[src/rtl/muldiv_seq.sv]
// Iterative RV64M multiply/divide unit: shift-add multiply and restoring divide, one bit per
// cycle on operand magnitudes, with the result sign applied when the result is written.
module muldiv_seq #(
  parameter int XLEN = 64
) (
  input  logic            clk,
  input  logic            rst,
  input  logic            in_valid,
  output logic            in_ready,
  input  logic [12:0]     op_sel,
  input  logic [XLEN-1:0] src1,
  input  logic [XLEN-1:0] src2,
  input  logic            flush,
  output logic            out_valid,
  input  logic            out_ready,
  output logic [XLEN-1:0] result,
  output logic            busy,
  output logic [1:0]      dbg_state
);

  // Handshakes: a request transfers on a rising edge where in_valid & in_ready & !flush and
  // op_sel has at least one bit set; a result transfers where out_valid & out_ready & !flush.
  typedef enum logic [1:0] {S_IDLE = 2'd0, S_CALC = 2'd1, S_DONE = 2'd2} state_t;

  state_t              state_q, state_d;
  logic [6:0]          cnt_q, cnt_d;
  logic [3:0]          op_q, op_d;
  logic                neg_q, neg_d, spec_q, spec_d;
  logic [2*XLEN-1:0]   acc_q, acc_d, mcand_q, mcand_d;
  logic [XLEN-1:0]     b_q, b_d, result_q, result_d;

  logic [3:0]          op_idx;
  logic                new_w, sgn_a, sgn_b, neg_a, neg_b, div_zero, div_ovf;
  logic [XLEN-1:0]     a_ext, b_ext, a_mag, b_mag, spec_val;
  logic [2*XLEN-1:0]   prod;
  logic [XLEN-1:0]     quo, rmd, fix_val;
  logic [XLEN:0]       shifted, diff;

  function automatic logic [XLEN-1:0] sext32(input logic [31:0] v);
    return {{(XLEN-32){v[31]}}, v};
  endfunction
  function automatic logic is_w(input logic [3:0] o);
    return o >= 4'd8;
  endfunction
  function automatic logic is_mul(input logic [3:0] o);
    return (o <= 4'd3) || (o == 4'd8);
  endfunction
  function automatic logic is_rem(input logic [3:0] o);
    return (o == 4'd6) || (o == 4'd7) || (o == 4'd11) || (o == 4'd12);
  endfunction
  function automatic logic signed_a(input logic [3:0] o);
    return o inside {4'd0, 4'd1, 4'd2, 4'd4, 4'd6, 4'd8, 4'd9, 4'd11};
  endfunction
  function automatic logic signed_b(input logic [3:0] o);
    return o inside {4'd0, 4'd1, 4'd4, 4'd6, 4'd8, 4'd9, 4'd11};
  endfunction

  // Lowest set bit of op_sel selects the operation.
  always_comb begin
    op_idx = 4'd0;
    for (int i = 12; i >= 0; i--) begin
      if (op_sel[i]) op_idx = 4'(i);
    end
  end

  always_comb begin
    new_w = is_w(op_idx);
    sgn_a = signed_a(op_idx);
    sgn_b = signed_b(op_idx);
    if (new_w) begin
      a_ext = sgn_a ? sext32(src1[31:0]) : {{(XLEN-32){1'b0}}, src1[31:0]};
      b_ext = sgn_b ? sext32(src2[31:0]) : {{(XLEN-32){1'b0}}, src2[31:0]};
    end else begin
      a_ext = src1;
      b_ext = src2;
    end
    neg_a    = sgn_a & a_ext[XLEN-1];
    neg_b    = sgn_b & b_ext[XLEN-1];
    a_mag    = neg_a ? -a_ext : a_ext;
    b_mag    = neg_b ? -b_ext : b_ext;
    div_zero = !is_mul(op_idx) && (b_ext == '0);
    div_ovf  = !is_mul(op_idx) && sgn_a && (b_ext == '1) &&
               (new_w ? (a_ext[31:0] == 32'h8000_0000) : (a_ext == {1'b1, {(XLEN-1){1'b0}}}));
    if (div_zero) spec_val = is_rem(op_idx) ? a_ext : '1;
    else          spec_val = is_rem(op_idx) ? '0 : a_ext;
  end

  always_comb begin
    prod    = neg_q ? -acc_q : acc_q;
    quo     = neg_q ? -b_q : b_q;
    rmd     = neg_q ? -acc_q[XLEN-1:0] : acc_q[XLEN-1:0];
    shifted = {acc_q[XLEN-1:0], b_q[XLEN-1]};
    diff    = shifted - {1'b0, mcand_q[XLEN-1:0]};
    if (spec_q) begin
      fix_val = b_q;
    end else if (is_mul(op_q)) begin
      case (op_q)
        4'd0:    fix_val = prod[XLEN-1:0];
        4'd8:    fix_val = sext32(prod[31:0]);
        default: fix_val = prod[2*XLEN-1:XLEN];
      endcase
    end else begin
      fix_val = is_rem(op_q) ? rmd : quo;
      if (is_w(op_q)) fix_val = sext32(fix_val[31:0]);
    end
  end

  always_comb begin
    state_d  = state_q;
    cnt_d    = cnt_q;
    op_d     = op_q;
    neg_d    = neg_q;
    spec_d   = spec_q;
    acc_d    = acc_q;
    mcand_d  = mcand_q;
    b_d      = b_q;
    result_d = result_q;
    if (flush) begin
      state_d = S_IDLE;
    end else begin
      case (state_q)
        S_IDLE: begin
          if (in_valid && (|op_sel)) begin
            state_d = S_CALC;
            op_d    = op_idx;
            neg_d   = is_rem(op_idx) ? neg_a : (neg_a ^ neg_b);
            acc_d   = '0;
            // Special cases park their answer in b and spend one CALC cycle with a zero count.
            spec_d  = div_zero || div_ovf;
            if (div_zero || div_ovf) begin
              cnt_d = 7'd0;
              b_d   = new_w ? sext32(spec_val[31:0]) : spec_val;
            end else begin
              cnt_d = new_w ? 7'd32 : 7'(XLEN);
              if (is_mul(op_idx)) begin
                mcand_d = {{XLEN{1'b0}}, a_mag};
                b_d     = b_mag;
              end else begin
                mcand_d = {{XLEN{1'b0}}, b_mag};
                b_d     = new_w ? {a_mag[31:0], {(XLEN-32){1'b0}}} : a_mag;
              end
            end
          end
        end
        S_CALC: begin
          if (cnt_q == 7'd0) begin
            state_d  = S_DONE;
            result_d = fix_val;
          end else begin
            cnt_d = cnt_q - 7'd1;
            if (is_mul(op_q)) begin
              if (b_q[0]) acc_d = acc_q + mcand_q;
              mcand_d = mcand_q << 1;
              b_d     = b_q >> 1;
            end else if (!diff[XLEN]) begin
              acc_d = {{XLEN{1'b0}}, diff[XLEN-1:0]};
              b_d   = {b_q[XLEN-2:0], 1'b1};
            end else begin
              acc_d = {{XLEN{1'b0}}, shifted[XLEN-1:0]};
              b_d   = {b_q[XLEN-2:0], 1'b0};
            end
          end
        end
        S_DONE: begin
          if (out_ready) state_d = S_IDLE;
        end
        default: state_d = S_IDLE;
      endcase
    end
  end

  always_ff @(posedge clk) begin
    if (rst) begin
      state_q  <= S_IDLE;
      cnt_q    <= '0;
      op_q     <= '0;
      neg_q    <= 1'b0;
      spec_q   <= 1'b0;
      acc_q    <= '0;
      mcand_q  <= '0;
      b_q      <= '0;
      result_q <= '0;
    end else begin
      state_q  <= state_d;
      cnt_q    <= cnt_d;
      op_q     <= op_d;
      neg_q    <= neg_d;
      spec_q   <= spec_d;
      acc_q    <= acc_d;
      mcand_q  <= mcand_d;
      b_q      <= b_d;
      result_q <= result_d;
    end
  end

  assign in_ready  = (state_q == S_IDLE) && !rst;
  assign out_valid = (state_q == S_DONE);
  assign busy      = (state_q != S_IDLE);
  assign result    = result_q;
  assign dbg_state = state_q;

endmodule

[config.mk]
export PLATFORM = asap7
export DESIGN_NAME = muldiv_seq
export DESIGN_NICKNAME = d
export VERILOG_FILES = /design/src/rtl/muldiv_seq.sv
export SDC_FILE = /design/constraint.sdc
export NUM_CORES = 2
export LEC_CHECK = 0
export ABC_CLOCK_PERIOD_IN_PS = 1410
export BUFFER_PORTS_ARGS = -buffer_cell BUFx2_ASAP7_75t_R
export CORE_UTILIZATION = 55
export CORNER = WC
export DETAILED_ROUTE_END_ITERATION = 10
export PLACE_DENSITY = 0.83
export SETUP_SLACK_MARGIN = 40.0
export SKIP_CTS_REPAIR_TIMING = 1
export SYNTH_ARGS = -nofsm -noshare
export SYNTH_HDL_FRONTEND = slang
export SYNTH_SLANG_ARGS = --single-unit
[constraint.sdc]
# times in ps, capacitances in fF
create_clock -name clk -period 1410 [get_ports clk]
set_input_delay 0 -clock clk [delete_from_list [all_inputs] [get_ports clk]]
set_output_delay 0 -clock clk [all_outputs]
set_load 5 [all_outputs]
==> results_dict.tcl <==
set metrics [dict create \
    ff_latch_area_um2 116 \
    wl_per_cell_um 3.29 \
    syn_inst 6745 \
    hold_path_end "b_q[41]" \
    period_minus_slack_ps 1126 \
    fmax_mhz 888 \
    arrival_ps 1243 \
    setup.worst_path.end_class "register" \
    die_w_um 39.3 \
    initial_core_util_pct 55.5 \
    syn_nets 6893 \
    yosysTopAreaCellShare_pct 15.2 \
    grt_overflow_total 0 \
    dr_total_vias 64800 \
    critical_path_class "reg -> reg" \
    maxCapViolCount 0 \
    power.leakage_uw 10.9 \
    async_flop_share_pct 0 \
    slew_headroom_pct 9.48 \
    wl_m2_um 6660 \
    track_usage_pct 16.3 \
    setup_viol 0 \
    cts.clk_slew.worst_paths_ps 25 \
    first_iter_violations 2202 \
    grt_pass1_vias 54400 \
    rsz0062_at_grt "no" \
    row_count 137 \
    pin_count 215 \
    ant_nets 0 \
    finalWorstSetupSlack_ps 284 \
    clkSinkCount 399 \
    cts_tree "built" \
    drc 0 \
    via_per_inst 9.58 \
    slew_violations 0 \
    grt_max_degree 133 \
    m3_wirelength_um 10600 \
    drt_wl_total_um 22300 \
    syn_avg_cell_area_um2 0.113 \
    min_from "src1[41]" \
    dieHeight_um 39.3 \
    wl_m4_um 3890 \
    die_area_um2 1540 \
    clockBufferDepth 3 \
    dr.pass1.iters 5 \
    peakVddDrop_mv 1.43 \
    nets 6552 \
    status "complete, no violations" \
    synth_seq_cells 399 \
    htreeDepth 1 \
    synth.largest_area_cell "DFFHQNx1" \
    final_hold_viol_count 0 \
    fin_skew_ps 20.4 \
    antenna_cells 0 \
    syn2layout_area_growth_pct -0.381 \
    r2r_slack_ps 284 \
    yosysMostFrequentCell "BUFx2" \
    clk_latency_ps 152 \
    fill_cells 6837 \
    yosys_warnings 1 \
    placed_area_um2 743 \
    pre_cts_ws_ps 321 \
    cts_made_buffers 25 \
    tns_ps 0 \
    holdPathStages 6 \
    drive_above_1_share_pct 47.3 \
    powerDensity_nw_per_um2 1220 \
    worstMarginPinSlew_ps 290 \
    worstPathMaxFanout 45 \
    fin_area_um2 762 \
    p_total_uw 929 \
    synthTopCellsByArea "DFFHQNx1 (15%), XNOR2x2 (9.6%), AO21x1 (7.7%)" \
    r2r_start "mcand_q[0]" \
    core_um2 1380 \
    synth_flop_cell "DFFHQNx1" \
    multiInputGateArea_um2 578 \
    rr_endpoint "acc_q[13]" \
    dpl.hpwl_um 17400 \
    grt_pass1_wl_um 31700 \
    numPortBuffers 214 \
    cp-start-kind "register" \
    cts-root-buf "BUFx8" \
    period_share_pct 79.9 \
    synth.top_cells.by_count "BUFx2 (736), AO21x1 (676), AND2x2 (600), XNOR2x2 (457), DFFHQNx1 (399)" \
    syn_area_um2 765 \
    min_path_type "in -> reg" \
    yosysSeqAreaShare_pct 15.2 \
    required_ps 1527 \
    globalplace.congestion 0.689 \
    synth_cell_types 40 \
    rr_worst_depth 18 \
    whs_ps 1.46 \
]
per-stage QoR:
step           std cells  util [%]
6_report            6765      55.3
5_1_grt             6765      55.3
4_1_cts             6677      54.8
3_5_place_dp        6632      53.9
3_3_place_gp        6632      53.9
2_1_floorplan       6745         -
cell usage in the layout, fill, tap and decap left out, drive strengths merged, types with 245 or more instances in the layout:
| cell | n |
|---|---|
| OR3 | 245 |
| AO21 | 677 |
| AND2 | 600 |
| OA211 | 378 |
| INV | 386 |
| XNOR2 | 460 |
| OR2 | 249 |
| AND3 | 270 |
| BUF | 411 |
| NAND2 | 366 |
| DFFHQN | 399 |
| OA21 | 392 |
worst max path at each step:
stage	end	from	slack [ps]
finish	acc_q[13]	mcand_q[0]	284
global route	acc_q[13]	mcand_q[0]	268
CTS	acc_q[13]	mcand_q[0]	312
detailed placement	acc_q[13]	mcand_q[0]	321
global placement	acc_q[13]	mcand_q[0]	334
floorplan	result[57]	acc_q[3]	455
critical path, stage by stage, from the launching register on:
cell and delay, ps:
DFFHQNx1 111, INVx1 43, AND2x2 42, FAx1 38, MAJx2 61, MAJx2 47
AO21x1 45, AO21x1 55, AO221x1 65, AO21x1 59, AO21x1 55, AO31x2 34
XNOR2x2 89, BUFx3 109, AND2x2 61, XNOR2x2 54, AO21x1 31, AO21x1 36
AOI21x1 19
flip-flops by register name (all words and copies together), names as in the netlist:
register / flops
b_q: 64
mcand_q: 128
op_q: 4
spec_q: 1
dbg_state: 2
neg_q: 1
cnt_q: 7
acc_q: 128
result: 64
per-layer routing:
layer	share of wire [%]	vias to the layer above	GRT usage [%]
M1	-	22900	-
M2	30	34300	36.1
M3	48	6746	32.9
M4	17	752	5.83
M5	4.3	40	4.28
M6	0.21	14	0.200
M7	0.34	-	0.494
power by group:
group	total (µW)	leakage, µW	internal (µW)	switching [µW]
clock	227	0.232	117	110
combinational	389	9.63	197	183
sequential	313	1.04	281	31.5
cell type report:
class	instances	area share, %
Clock buffer	33	1.24
Clock inverter	12	0.398
Inverter	381	2.19
Multi-Input combinational cell	5219	75.8
Sequential cell	399	15.3
Tap cell	343	1.31
Timing Repair Buffer	378	3.81
cells by family (layout without fill, tap and decap cells):
kind of cell,after synthesis,in the layout,synth area share (%)
buffers and inverters,1127,804,9.31
AOI/OAI and AO/OA,2135,2135,31.6
xor gates and xnor gates,696,696,14.6
DFF,399,399,15.2
adders and majority gates,210,210,3.62
and+or+nand+nor,2178,2178,25.7
Power figures use the tool's default switching activity.
